==> config.mk <==
export PLATFORM = ihp-sg13g2
export DESIGN_NAME = cache_mem_arbiter_flat
export DESIGN_NICKNAME = d
export VERILOG_FILES = /design/src/rtl/cache_mem_arbiter_if.sv /design/src/rtl/cache_mem_arbiter.sv /design/src/flat_wrapper.sv
export SDC_FILE = /design/constraint.sdc
export NUM_CORES = 1
export LEC_CHECK = 0
export BUFFER_PORTS_ARGS = -buffer_cell sg13g2_buf_1
export CAP_MARGIN = 20
export CELL_PAD_IN_SITES_DETAIL_PLACEMENT = 1
export CELL_PAD_IN_SITES_GLOBAL_PLACEMENT = 1
export CORE_MARGIN = 20
export CORE_UTILIZATION = 15
export CTS_BUF_LIST = sg13g2_buf_2 sg13g2_buf_4 sg13g2_buf_8
export DETAILED_ROUTE_END_ITERATION = 12
export PLACE_DENSITY_LB_ADDON = 0.2
export SYNTH_ARGS = -nofsm -noshare
export SYNTH_HDL_FRONTEND = slang
export SYNTH_SLANG_ARGS = --single-unit
==> constraint.sdc <==
create_clock -name clk -period 1.29 [get_ports clk]
set_clock_uncertainty 0.2 [all_clocks]
set_input_delay 0.258 -clock clk [delete_from_list [all_inputs] [get_ports clk]]
set_output_delay 0.258 -clock clk [all_outputs]
set_load 0.02 [all_outputs]
==> src/rtl/cache_mem_arbiter_if.sv <==
// cache_mem_arbiter_if: memory-side bus shared by icache, dcache, memory and the arbiter
// Signals:
//   i_mem_*   icache refill request/address and returned data/valid
//   d_mem_*   dcache fill/store request, store data and returned data/valid
//   mem_*     single external memory port
//   grant_d   debug flag, high while the dcache owns the port
// Modports: slave = arbiter side, master = caches + memory side.
interface cache_mem_arbiter_if #(
    parameter int ADDR_WIDTH = 32,
    parameter int DATA_WIDTH = 32
);
    logic                  i_mem_req;
    logic [ADDR_WIDTH-1:0] i_mem_addr;
    logic [DATA_WIDTH-1:0] i_mem_rdata;
    logic                  i_mem_valid;
    logic                  d_mem_req;
    logic                  d_mem_we;
    logic [ADDR_WIDTH-1:0] d_mem_addr;
    logic [DATA_WIDTH-1:0] d_mem_wdata;
    logic [DATA_WIDTH-1:0] d_mem_rdata;
    logic                  d_mem_valid;
    logic                  mem_req;
    logic                  mem_we;
    logic [ADDR_WIDTH-1:0] mem_addr;
    logic [DATA_WIDTH-1:0] mem_wdata;
    logic [DATA_WIDTH-1:0] mem_rdata;
    logic                  mem_valid;
    logic                  grant_d;

    modport slave (
        input  i_mem_req, i_mem_addr, d_mem_req, d_mem_we, d_mem_addr, d_mem_wdata,
               mem_rdata, mem_valid,
        output i_mem_rdata, i_mem_valid, d_mem_rdata, d_mem_valid,
               mem_req, mem_we, mem_addr, mem_wdata, grant_d
    );

    modport master (
        output i_mem_req, i_mem_addr, d_mem_req, d_mem_we, d_mem_addr, d_mem_wdata,
               mem_rdata, mem_valid,
        input  i_mem_rdata, i_mem_valid, d_mem_rdata, d_mem_valid,
               mem_req, mem_we, mem_addr, mem_wdata, grant_d
    );
endinterface

==> src/rtl/cache_mem_arbiter.sv <==
// cache_mem_arbiter: shares one memory port between icache refill and dcache fill/store engines
// Ports:
//   clk   sole clock, rising edge
//   rst   synchronous active-high reset
//   bus   cache_mem_arbiter_if.slave (icache, dcache, memory port, grant_d debug)
// Grants last a whole transaction (BURST_LEN-beat fill or single-beat store) and
// always pass through IDLE for at least one cycle between owners.
// Build option ARB_RR_EN: round-robin arbitration; undefined = dcache has fixed priority.
module cache_mem_arbiter #(
    parameter int BURST_LEN  = 8,
    parameter int ADDR_WIDTH = 32,
    parameter int DATA_WIDTH = 32
) (
    input logic                clk,
    input logic                rst,
    cache_mem_arbiter_if.slave bus
);
    localparam int CW = $clog2(BURST_LEN);

    typedef enum logic [1:0] {IDLE = 2'd0, GNT_I = 2'd1, GNT_D = 2'd2} state_t;

    state_t                r_state;
    state_t                w_next;
    logic [CW-1:0]         r_cnt;
    logic                  r_single;
    logic                  w_pick_d;
    logic                  w_own_req;
    logic                  w_last;
    logic                  w_gi;
    logic                  w_gd;
    logic [ADDR_WIDTH-1:0] w_addr;
    logic [DATA_WIDTH-1:0] w_wdata;

`ifdef ARB_RR_EN
    // 0 = icache preferred on a tie, 1 = dcache preferred
    logic r_ptr;
    always_ff @(posedge clk) begin
        if (rst)
            r_ptr <= 1'b0;
        else if (r_state != IDLE && w_next == IDLE)
            r_ptr <= (r_state == GNT_I);
    end
    assign w_pick_d = bus.d_mem_req && (!bus.i_mem_req || r_ptr);
`else
    assign w_pick_d = bus.d_mem_req;
`endif

    assign w_gi = (r_state == GNT_I);
    assign w_gd = (r_state == GNT_D);

    always_comb begin
        w_own_req = w_gd ? bus.d_mem_req : bus.i_mem_req;
        w_last    = r_single || (r_cnt == CW'(BURST_LEN - 1));
        // Owner dropping req before its last beat aborts the grant
        w_next    = (r_state == IDLE) ?
                        ((bus.i_mem_req || bus.d_mem_req) ? (w_pick_d ? GNT_D : GNT_I) : IDLE) :
                    ((w_gi || w_gd) && w_own_req && !(bus.mem_valid && w_last)) ? r_state : IDLE;
    end

    always_ff @(posedge clk) begin
        if (rst) begin
            r_state  <= IDLE;
            r_cnt    <= '0;
            r_single <= 1'b0;
        end else begin
            r_state  <= w_next;
            r_cnt    <= (r_state == IDLE || w_next == IDLE) ? '0 : r_cnt + CW'(bus.mem_valid);
            if (r_state == IDLE)
                r_single <= w_pick_d && bus.d_mem_we;
        end
    end

    assign w_addr          = w_gd ? bus.d_mem_addr : bus.i_mem_addr;
    assign w_wdata         = bus.d_mem_wdata;
    assign bus.mem_req     = (w_gi && bus.i_mem_req) || (w_gd && bus.d_mem_req);
    assign bus.mem_we      = w_gd && bus.d_mem_we;
    assign bus.mem_addr    = w_addr;
    assign bus.mem_wdata   = w_wdata;
    assign bus.i_mem_valid = w_gi && bus.mem_valid;
    assign bus.d_mem_valid = w_gd && bus.mem_valid;
    assign bus.i_mem_rdata = bus.mem_rdata;
    assign bus.d_mem_rdata = bus.mem_rdata;
    assign bus.grant_d     = w_gd;
endmodule

==> src/flat_wrapper.sv <==
// flat-port wrapper written by rule: the top's interface ports become plain ports
module cache_mem_arbiter_flat 
#(
    parameter int BURST_LEN  = 8,
    parameter int ADDR_WIDTH = 32,
    parameter int DATA_WIDTH = 32
)
  (clk, rst, bus_i_mem_req, bus_i_mem_addr, bus_d_mem_req, bus_d_mem_we, bus_d_mem_addr, bus_d_mem_wdata, bus_mem_rdata, bus_mem_valid, bus_i_mem_rdata, bus_i_mem_valid, bus_d_mem_rdata, bus_d_mem_valid, bus_mem_req, bus_mem_we, bus_mem_addr, bus_mem_wdata, bus_grant_d);
  cache_mem_arbiter_if #(.ADDR_WIDTH(ADDR_WIDTH), .DATA_WIDTH(DATA_WIDTH)) bus_i ();
  input logic clk;
  input logic rst;
  input wire logic [$bits(bus_i.i_mem_req)-1:0] bus_i_mem_req;
  input wire logic [$bits(bus_i.i_mem_addr)-1:0] bus_i_mem_addr;
  input wire logic [$bits(bus_i.d_mem_req)-1:0] bus_d_mem_req;
  input wire logic [$bits(bus_i.d_mem_we)-1:0] bus_d_mem_we;
  input wire logic [$bits(bus_i.d_mem_addr)-1:0] bus_d_mem_addr;
  input wire logic [$bits(bus_i.d_mem_wdata)-1:0] bus_d_mem_wdata;
  input wire logic [$bits(bus_i.mem_rdata)-1:0] bus_mem_rdata;
  input wire logic [$bits(bus_i.mem_valid)-1:0] bus_mem_valid;
  output wire logic [$bits(bus_i.i_mem_rdata)-1:0] bus_i_mem_rdata;
  output wire logic [$bits(bus_i.i_mem_valid)-1:0] bus_i_mem_valid;
  output wire logic [$bits(bus_i.d_mem_rdata)-1:0] bus_d_mem_rdata;
  output wire logic [$bits(bus_i.d_mem_valid)-1:0] bus_d_mem_valid;
  output wire logic [$bits(bus_i.mem_req)-1:0] bus_mem_req;
  output wire logic [$bits(bus_i.mem_we)-1:0] bus_mem_we;
  output wire logic [$bits(bus_i.mem_addr)-1:0] bus_mem_addr;
  output wire logic [$bits(bus_i.mem_wdata)-1:0] bus_mem_wdata;
  output wire logic [$bits(bus_i.grant_d)-1:0] bus_grant_d;
  assign bus_i.i_mem_req = bus_i_mem_req;
  assign bus_i.i_mem_addr = bus_i_mem_addr;
  assign bus_i.d_mem_req = bus_d_mem_req;
  assign bus_i.d_mem_we = bus_d_mem_we;
  assign bus_i.d_mem_addr = bus_d_mem_addr;
  assign bus_i.d_mem_wdata = bus_d_mem_wdata;
  assign bus_i.mem_rdata = bus_mem_rdata;
  assign bus_i.mem_valid = bus_mem_valid;
  assign bus_i_mem_rdata = bus_i.i_mem_rdata;
  assign bus_i_mem_valid = bus_i.i_mem_valid;
  assign bus_d_mem_rdata = bus_i.d_mem_rdata;
  assign bus_d_mem_valid = bus_i.d_mem_valid;
  assign bus_mem_req = bus_i.mem_req;
  assign bus_mem_we = bus_i.mem_we;
  assign bus_mem_addr = bus_i.mem_addr;
  assign bus_mem_wdata = bus_i.mem_wdata;
  assign bus_grant_d = bus_i.grant_d;
  cache_mem_arbiter #(.BURST_LEN(BURST_LEN), .ADDR_WIDTH(ADDR_WIDTH), .DATA_WIDTH(DATA_WIDTH)) u_core (.clk(clk), .rst(rst), .bus(bus_i));
endmodule
==> qor.csv, run 1 <==
stage,metric,value,unit
sta,Slew Limit Fails,0,
min_path,Hold/Removal Path Class,reg2reg,
clocking,CTS max path bufs,2,
routing,via density per instance,5.14,
die,Die W,154,um
global_routing,Metal3 Use GR,5.10,%
sta,Setup-failing EPs final,35,
finish,FF+latch area,294,sq um
global_routing,global-route Metal2 utilization,7.73,%
critical_path,r2r worst-path depth,6,
placed_design,RD Place Congestion,0.553,
power,Lkg Pwr,620,nW
placed_design,placed insts,187,
routing,final antenna-violating net count,0,
routing,drt drc,0,
synthesis,yosys warns,1,
finish,Nets,329,
finish,fill cell count,956,
global_routing,initial antenna violation count,0,
global_routing,aggregate global routing overflow,0,
clocking,total CTS buffers,3,
synthesis,Mapped Area,1950,sq um
finish,post-layout util,21.1,%
finish,synthesis-to-finish area growth,34.8,%
power,Peak VDD IR,1.81,mV
power,sequential power share,33.6,%
placed_design,pre-CTS setup slack,0.000349,ns
sta,max-fanout violation count,0,
die,I/O pin count,267,
status,failing checks,negative setup slack,
sta,crit path time final,1.41,ns
global_routing,gr busiest metal,Metal2,
finish,post-route cell area,2630,sq um
status,status,"complete, but fails checks",
global_routing,GR Util Metal4,0.136,%
die,row count,29,
power,Psw,0.000193,W
sta,Slew @ Worst Pin,0.139,ns
routing,DR vias,992,
finish,ANT cells,0,
die,Die Ht,154,um
die,Well Taps,0,
synthesis,Mapped Cells,167,
clocking,Clock Tree Root,buf_4,
power,Cell Int Power,0.000579,W
routing,Routed WL per cell,32.1,um
clocking,CTS Sinks,6,
critical_path,Setup crit end kind,primary output,
die,Core ar.,12500,sq um
clocking,CTS H-tree lvls,1,
critical_path,critical path data required time,0.83,ns
finish,share of cells above drive strength 1,28.0,%
die,die area,23800,sq um
clocking,CTS Hold Bufs,0,
synthesis,synth unique cells,20,
sta,relative slew slack,94.5,%
placed_design,post-DP HPWL,5610,um
synthesis,largest cells by area after synthesis,"buf_1, mux2_1, dfrbpq_1, mux2_2, buf_8",
power,Clk pwr share,16.4,%
die,initial core utilization,15.7,%
critical_path,Critical Path AT,0.95,ns
min_path,Worst Hold Depth,2,
sta,unrepaired setup endpoints after global routing,yes,
synthesis,top-area cell type share of the netlist area,35.7,%
power,Power per Cell Area,293,nW/um^2
routing,Pre-antenna DRT Iters,4,
finish,area of the multi-input gates,840,sq um
routing,total wire length,6200,um
sta,Fin. Hold Viols,0,
sta,final worst path period share,109,%
synthesis,sequential-to-total area share from yosys stat,15.0,%
global_routing,first-pass GRT wire length,8150,um
flow_run,max cap viols,0,
synthesis,synthesized flop and latch total,6,
synthesis,Avg Inst Size Synth,11.7,sq um
finish,"non-filler cells, final",193,
global_routing,total global routing track utilization,3.16,%
placed_design,Post-DP Area,2120,sq um
power,Comb pwr share,50.0,%
synthesis,"area leader, netlist",buf_1,
clocking,CTS tree,built,
global_routing,vias in the first global route,1048,
critical_path,Worst Setup Path Type,reg2out,
critical_path,startpoint types,flop,
critical_path,CP Max Fanout,7,
sta,f_max,710,MHz
placed_design,IO Port Bufs,106,
clocking,Skew-Pair Late Insertion Delay,0.16,ns
global_routing,pin count of the biggest net entering global routing,9,
sta,setup ws final,-0.118,ns
clocking,Clock transition at path regs,0.03,ns
routing,initial detailed-routing violation count,16,
power,switching share of total power,25.0,%
path summary, 6_finish.rpt:
kind | from | endpoint | slack, ns
worst max-delay path | u_core.r_state[1] | bus_mem_addr[3] | -0.12
worst max register to register | u_core.r_state[1] | u_core.r_cnt[2] | 0.12
worst min register to register | u_core.r_cnt[2] | u_core.r_cnt[2] | 0.09
worst min-delay path | u_core.r_cnt[2] | u_core.r_cnt[2] | 0.09
sequential cells by signal, summed over array words and instances (netlist names):
name and flops:
u_core.r_cnt 3, u_core.r_state 2, u_core.r_single 1
area by class of cell:
type / instances / area share [%]
Inverter: 4 / 0.826
Sequential cell: 6 / 11.2
Tie cell: 6 / 1.65
Multi-Input combinational cell: 56 / 31.9
Clock buffer: 3 / 1.65
Timing Repair Buffer: 118 / 52.8
placed cells by master (no fill, tap or decap), drive strengths merged, types with 2 or more instances in the layout:
| cell | Yosys | final |
|---|---|---|
| a21oi | 4 | 4 |
| and2 | 3 | 3 |
| buf | 100 | 121 |
| dfrbpq | 6 | 6 |
| inv | 4 | 4 |
| mux2 | 32 | 32 |
| nand2 | 2 | 2 |
| nand4 | 2 | 2 |
| nor2b | 3 | 3 |
| nor4 | 3 | 3 |
| tiehi | 1 | 6 |
| xnor2 | 2 | 2 |
stage by stage:
step                      hold slack, ns  TNS [ns]  power (W)
after global routing               0.115     -5.12   0.000810
final                             0.0906     -3.28   0.000773
after global placement            0.0940         0   0.000544
after detailed placement          0.0892         0   0.000544
after floorplan                   0.0668         0   0.000577
after CTS                         0.0977     -2.98   0.000718
cells in the mapped netlist:
cell / n
buf_1: 96
mux2_1: 27
dfrbpq_1: 6
mux2_2: 5
a21oi_1: 4
buf_8: 4
inv_1: 4
and2_1: 3
nor4_1: 3
nand2_1: 2
nand4_1: 2
nor2b_1: 2
xnor2_1: 2
a22oi_1: 1
and3_1: 1
nand2b_1: 1
nor2b_2: 1
o21ai_1: 1
or4_2: 1
tiehi: 1
worst max-delay path, stage by stage, from the launching register on:
cell and delay (ns):
dfrbpq_1 0.18, nor2b_2 0.15, buf_8 0.12, buf_16 0.08, mux2_2 0.18, buf_8 0.08
power by group through the flow:
stage | Clock (W) | Sequential (W) | Combinational (W)
2_1_floorplan | 0 | 0.000263 | 0.000314
3_3_place_gp | 0 | 0.000262 | 0.000282
3_5_place_dp | 0 | 0.000262 | 0.000282
4_1_cts | 0.000130 | 0.000260 | 0.000328
5_1_grt | 0.000139 | 0.000260 | 0.000411
6_report | 0.000127 | 0.000260 | 0.000386
cell families (layout without fill, tap and decap cells):
| kind of cell | Yosys count | after routing | synth area share, % |
|---|---|---|---|
| xor gates and xnor gates | 2 | 2 | 1.49 |
| and+or+nand+nor | 16 | 16 | 8.45 |
| buffers and inverters | 104 | 125 | 41.6 |
| muxes | 32 | 32 | 30.2 |
| other | 1 | 6 | 0.371 |
| DFF | 6 | 6 | 15.0 |
| AOI/OAI and AO/OA | 6 | 6 | 2.88 |
layer usage:
layer   routed length, um  share of wire, %
Metal2               3570                58
Metal5                  0                 0
Metal4                 71               1.1
Metal3               2560                41
timing repair:
action	CTS	global route
setup endpoints to repair	35	39
setup buffers	2	3
resized for setup	39	22
gates cloned	0	0
No activity file was read; power rests on OpenSTA's default activity.
==> inputs of run 2 (changes only) <==
Settings changed: CELL_PAD_IN_SITES_DETAIL_PLACEMENT 1 to unset, CELL_PAD_IN_SITES_GLOBAL_PLACEMENT 1 to unset, CORE_UTILIZATION 15 to 27.
==> run 2 against run 1 <==
Compared with the run above: critical path depth stayed put; register-to-register slack got worse by 0.02 ns; largest power group unchanged; the flow still finishes with violations (negative setup slack); die area decreased by 34%; highest routed layer unchanged; sequential share of layout area is 0.40 points higher; critical endpoint is now bus_mem_addr[2].
==> qor.csv, run 2 (synthesis gave the netlist of run 1 again) <==
stage,metric,value,unit,change
status,status,"complete, but fails checks",,
status,failing checks,negative setup slack,,
critical_path,Setup crit end kind,primary output,,
finish,most frequent cells in the layout,"buf_1, mux2_1, buf_2, buf_8",,
power,Power per Cell Area,296,nW/um^2,+1.0%
sta,f_max,715,MHz,+0.72%
clocking,CTS tree,built,,
global_routing,aggregate global routing overflow,0,,unchanged
critical_path,critical path endpoint,bus_mem_addr[2],,
finish,"non-filler cells, final",193,,unchanged
power,sequential power share,34.5,%,+0.9 points
die,Die Ht,125,um,-19%
global_routing,pin count of the biggest net entering global routing,9,,unchanged
critical_path,reg-to-reg endpoint,u_core.r_cnt[1],,
sta,Slew @ Worst Pin,0.154,ns,+0.0150 ns
finish,Reg with most FFs,u_core.r_cnt,,
routing,DR vias,1000,,+0.81%
finish,largest registers,"u_core.r_cnt: 3 flops, u_core.r_state: 2 flops, u_core.r_single: 1 flops",,
routing,final antenna-violating net count,0,,unchanged
die,Die W,125,um,-19%
sta,unrepaired setup endpoints after global routing,yes,,
sta,Fin. Hold Viols,0,,unchanged
critical_path,Setup crit start,u_core.r_state[1],,
critical_path,r2r worst-path depth,6,,unchanged
routing,Pre-antenna DRT Iters,4,,unchanged
critical_path,slowest CP cell,dfrbpq_1,,
placed_design,placed insts,187,,unchanged
critical_path,CP Cell Sequence,"nor2b_2, buf_8, buf_8, mux2_2, buf_8",,
routing,total wire length,6360,um,+2.6%
min_path,Hold/Removal Path Class,reg2reg,,
clocking,CTS Hold Bufs,0,,unchanged
global_routing,total global routing track utilization,5.22,%,+2.1 points
placed_design,RD Place Congestion,0.549,,-0.63%
placed_design,Post-DP Area,2040,sq um,-3.8%
die,row count,21,,-28%
placed_design,IO Port Bufs,106,,unchanged
power,Comb pwr share,48.7,%,-1.3 points
critical_path,Worst R2R Setup Slack,0.10,ns,-0.02 ns
routing,drt drc,0,,unchanged
global_routing,vias in the first global route,1103,,+5.2%
finish,Nets,329,,unchanged
clocking,CTS H-tree lvls,1,,unchanged
finish,fill cell count,437,,-54%
power,Total Power,0.000754,W,-2.4%
routing,initial detailed-routing violation count,38,,+22
critical_path,critical path data required time,0.83,ns,about the same
placed_design,post-DP HPWL,5440,um,-3.1%
sta,crit path time final,1.40,ns,-0.0100 ns
clocking,Skew-Pair Late Insertion Delay,0.16,ns,about the same
finish,max reg flops,3,,unchanged
min_path,Hold Startpoint,u_core.r_cnt[2],,
finish,share of cells above drive strength 1,28.0,%,unchanged
power,switching share of total power,25.8,%,+0.75 points
global_routing,first-pass GRT wire length,8800,um,+8.0%
global_routing,initial antenna violation count,0,,unchanged
finish,synthesis-to-finish area growth,30.2,%,
critical_path,RR Startpoint,u_core.r_state[1],,
critical_path,Critical Path AT,0.94,ns,about the same
die,I/O pin count,267,,unchanged
sta,Sum Neg Setup Slack,-3.01,ns,+0.265 ns
sta,setup ws final,-0.108,ns,+0.0100 ns
power,Cell Int Power,0.000560,W,-3.3%
clocking,total CTS buffers,3,,unchanged
clocking,CTS Sinks,6,,unchanged
power,Peak VDD IR,5.66,mV,+210%
die,initial core utilization,29.1,%,+13 points
power,Psw,0.000194,W,+0.49%
die,Core ar.,6710,sq um,-46%
routing,Routed WL per cell,32.9,um,+2.6%
power,Lkg Pwr,281,nW,-55%
flow_run,max cap viols,0,,unchanged
sta,relative slew slack,93.9,%,-0.60 points
critical_path,"slowest stage delay, CP",0.19,ns,about the same
critical_path,startpoint types,flop,,
power,Clk pwr share,16.8,%,+0.4 points
critical_path,Worst Setup Path Type,reg2out,,
finish,"commonest non-fill, non-tap cell in the layout",buf_1,,
finish,post-route cell area,2540,sq um,-3.4%
critical_path,CP Max Fanout,7,,unchanged
routing,via density per instance,5.18,,+0.81%
sta,final worst path period share,108,%,-0.78 points
die,die area,15600,sq um,-34%
critical_path,Crit path top cell by count,buf_8,,
clocking,Clock Tree Root,buf_4,,
sta,Slew Limit Fails,0,,unchanged
sta,Setup-failing EPs final,35,,unchanged
finish,ANT cells,0,,unchanged
clocking,CTS max path bufs,2,,unchanged
clocking,Clock transition at path regs,0.03,ns,about the same
die,Well Taps,0,,unchanged
sta,max-fanout violation count,0,,unchanged
==> run 2: cell count changes in the layout (fill, tap and decap cells not counted) <==
cell,previous run,this run
buf_2,18,23
buf_8,21,17
buf_1,74,75
buf_16,4,3
buf_4,4,3
nor4_1,3,2
nor4_2,0,1
==> run 2: power by group through the flow <==
stage,Sequential [W],Combinational [W],Clock (W)
2_1_floorplan,0.000263,0.000314,0
3_3_place_gp,0.000262,0.000262,0
3_5_place_dp,0.000262,0.000262,0
4_1_cts,0.000260,0.000357,0.000131
5_1_grt,0.000260,0.000388,0.000141
6_report,0.000260,0.000367,0.000127
==> run 2: metrics by stage <==
stage / utilization (%) / hold WS (ns) / setup WS, ns
global placement: 30.4 / 0.0894 / 0.0209
global route: 37.9 / 0.112 / -0.145
floorplan: - / 0.0668 / 0.109
CTS: 37.3 / 0.0959 / -0.0794
finish: 37.9 / 0.0976 / -0.108
detailed placement: 30.4 / 0.0860 / -0.0175
==> run 2: routing by layer <==
metal / vias to the layer above / wire [um] / GRT usage [%]
Metal2: 481 / 3760 / 13.7
Metal5: - / 0 / 0
Metal3: 15 / 2550 / 7.60
Metal1: 504 / - / -
Metal4: 0 / 47 / 0.390
==> run 2: worst min path at each step <==
stage               cells after the start  slack, ns               to
floorplan                               2       0.07  u_core.r_cnt[2]
global placement                        2       0.09  u_core.r_cnt[2]
detailed placement                      2       0.09  u_core.r_cnt[2]
CTS                                     2        0.1  u_core.r_cnt[2]
global route                            2       0.11  u_core.r_cnt[2]
finish                                  2        0.1  u_core.r_cnt[2]
==> run 2: repair_timing <==
item                                    in CTS  in global routing
gates resized for setup                     62                  5
setup buffers                                4                  0
pin swaps                                    1                  0
endpoints found under the setup margin      35                 38
==> run 2: final cells by class <==
class,instances,area [sq um],area share [%]
clock buffers,3,43.5,1.71
inverters,4,21.8,0.856
multi-input cells,56,851,33.5
flip-flops and latches,6,294,11.6
tie cells,6,43.5,1.71
repair buffers,118,1290,50.7
==> run 2: critical path, delay by kind of cell (launching register included) <==
kind | cells | cell delay (ns)
buf+inv | 3 | 0.30
flops | 1 | 0.19
mux | 1 | 0.18
simple gates | 1 | 0.13
==> inputs of run 3 (changes only) <==
--- a/constraint.sdc
+++ b/constraint.sdc
@@ -4,2 +4,2 @@
 set_output_delay 0.258 -clock clk [all_outputs]
-set_load 0.02 [all_outputs]
+set_load 0.05 [all_outputs]
==> run 3 against run 2 <==
Compared with the run above: clock-buffer cell count unchanged; critical path type unchanged; largest cell class unchanged; combinational power increased by 45%; worst hold slack got worse by 0.0013 ns; utilization increased by 4.2 points; maximum frequency decreased by 0.56%; the flow still finishes with violations (negative setup slack).
==> qor.csv, run 3 (synthesis gave the netlist of run 1 again) <==
stage,metric,value,unit,change
clocking,CTS H-tree lvls,1,,unchanged
sta,Setup-failing EPs final,33,,-5.7%
clocking,CTS tree,built,,
routing,initial detailed-routing violation count,39,,+2.6%
power,Psw,0.000296,W,+52%
sta,WHS,0.0962,ns,-0.00134 ns
die,Die Ht,125,um,unchanged
status,status,"complete, but fails checks",,
critical_path,top cell family by delay on the critical path,buffers and inverters,,
die,row count,21,,unchanged
die,I/O pin count,267,,unchanged
global_routing,pin count of the biggest net entering global routing,9,,unchanged
die,initial core utilization,29.1,%,unchanged
routing,DR vias,1011,,+1.1%
power,Comb pwr share,57.9,%,+9.2 points
critical_path,"slowest stage delay, CP",0.18,ns,about the same
finish,Reg with most FFs,u_core.r_cnt,,
sta,f_max,711,MHz,-0.56%
die,Core ar.,6710,sq um,unchanged
routing,Routed WL per cell,32.1,um,-2.5%
critical_path,critical path data required time,0.83,ns,about the same
power,Peak VDD IR,1.59,mV,-72%
power,Clk pwr share,13.9,%,-2.9 points
power,Lkg Pwr,275,nW,-2.3%
sta,Slew Limit Fails,0,,unchanged
critical_path,Crit path top cell by count,buf_8,,
finish,area of the multi-input gates,840,sq um,-1.3%
sta,unrepaired setup endpoints after global routing,yes,,
power,Cell Int Power,0.000625,W,+12%
sta,relative slew slack,94.7,%,+0.85 points
sta,Slew @ Worst Pin,0.133,ns,-0.0212 ns
power,Power per Cell Area,326,nW/um^2,+9.8%
finish,fill cell count,414,,-5.3%
min_path,Hold/Removal Path Class,in2reg,,
critical_path,startpoint types,flop,,
sta,Sum Neg Setup Slack,-3.27,ns,-0.252 ns
clocking,Clock Tree Root,buf_4,,
flow_run,max cap viols,0,,unchanged
placed_design,pre-CTS setup slack,0.00341,ns,+0.0209 ns
clocking,Clock transition at path regs,0.03,ns,about the same
sta,max-fanout violation count,0,,unchanged
finish,share of cells above drive strength 1,28.6,%,+0.59 points
sta,Fin. Hold Viols,0,,unchanged
routing,total wire length,6300,um,-0.96%
clocking,Skew-Pair Late Insertion Delay,0.16,ns,about the same
die,Well Taps,0,,unchanged
power,switching share of total power,32.1,%,+6.4 points
routing,Pre-antenna DRT Iters,4,,unchanged
die,die area,15600,sq um,unchanged
finish,ANT cells,0,,unchanged
clocking,total CTS buffers,3,,unchanged
global_routing,aggregate global routing overflow,0,,unchanged
clocking,CTS max path bufs,2,,unchanged
power,sequential power share,28.2,%,-6.3 points
global_routing,vias in the first global route,1101,,-0.18%
critical_path,CP Cell Sequence,"nor2b_2, buf_8, buf_8, mux2_1, buf_8",,
routing,via density per instance,5.16,,-0.45%
finish,most frequent cells in the layout,"buf_1, buf_8, mux2_1, dfrbpq_1, tiehi",,
finish,largest registers,"u_core.r_cnt: 3 flops, u_core.r_state: 2 flops, u_core.r_single: 1 flops",,
routing,drt drc,0,,unchanged
status,failing checks,negative setup slack,,
finish,FF+latch area,294,sq um,unchanged
global_routing,first-pass GRT wire length,8690,um,-1.2%
finish,synthesis-to-finish area growth,44.8,%,
power,Total Power,0.000921,W,+22%
critical_path,Setup crit end kind,primary output,,
placed_design,IO Port Bufs,106,,unchanged
critical_path,Worst Setup Path Type,reg2out,,
clocking,CTS Sinks,6,,unchanged
placed_design,post-DP HPWL,5730,um,+5.4%
finish,"commonest non-fill, non-tap cell in the layout",buf_1,,
routing,final antenna-violating net count,0,,unchanged
die,Die W,125,um,unchanged
critical_path,CP Max Fanout,8,,+1
sta,final worst path period share,109,%,+0.61 points
critical_path,Critical Path AT,0.95,ns,about the same
global_routing,total global routing track utilization,5.17,%,-0.058 points
finish,max reg flops,3,,unchanged
critical_path,slowest CP cell,dfrbpq_1,,
global_routing,initial antenna violation count,0,,unchanged
sta,setup ws final,-0.116,ns,-0.00783 ns
sta,crit path time final,1.41,ns,+0.00783 ns
critical_path,"Buf+Inv Stages, Crit Path",3,,unchanged
placed_design,RD Place Congestion,0.544,,-1.0%
finish,Nets,332,,+0.91%
-- run 3: final timing paths --
check / slack, ns / startpoint / to / cells past startpoint
min: 0.1 / rst / u_core.r_single / 2
min reg2reg: 0.1 / u_core.r_cnt[2] / u_core.r_cnt[2] / 2
max: -0.12 / u_core.r_state[1] / bus_mem_addr[17] / 5
max reg2reg: 0.05 / u_core.r_state[1] / u_core.r_cnt[0] / 6
-- run 3: final cells by class --
cell class	count	area share (%)
Clock buffer	3	1.54
Tie cell	6	1.54
Multi-Input combinational cell	56	29.7
Inverter	4	0.770
Sequential cell	6	10.4
Timing Repair Buffer	121	56.1
-- run 3: through the flow --
step | area [sq um] | utilization [%] | std cells
after floorplan | 1990 | - | 172
after CTS | 2860 | 42.6 | 198
after global placement | 2690 | 40.1 | 187
after global routing | 2830 | 42.2 | 196
after detailed placement | 2690 | 40.1 | 187
final | 2830 | 42.2 | 196
-- run 3: power groups by stage --
stage | sequential, W | combinational (W) | clock (W)
after floorplan | 0.000263 | 0.000568 | 0
after global placement | 0.000262 | 0.000520 | 0
after detailed placement | 0.000262 | 0.000521 | 0
after CTS | 0.000260 | 0.000542 | 0.000130
after global routing | 0.000260 | 0.000553 | 0.000138
final | 0.000260 | 0.000533 | 0.000128
-- run 3: metal layers --
| metal | share of wire, % | track usage [%] | wire, um |
|---|---|---|---|
| Metal2 | 58 | 13.5 | 3670 |
| Metal5 | 0 | 0 | 0 |
| Metal3 | 41 | 7.55 | 2560 |
| Metal4 | 0.92 | 0.390 | 58 |
-- run 3: timing repair --
action / 4_1_cts / 5_1_grt
hold buffers: 0 / 0
gates resized for setup: 9 / 0
setup buffers: 8 / 0
pin swaps: 1 / 0
setup endpoints to repair: 34 / 38
-- run 3: worst register-to-register path, delay by kind of cell (launching register included) --
kind,cells,stage delay (ns)
buffers and inverters,3,0.33
DFF,1,0.18
AOI/OAI and AO/OA,1,0.10
and+or+nand+nor,2,0.29
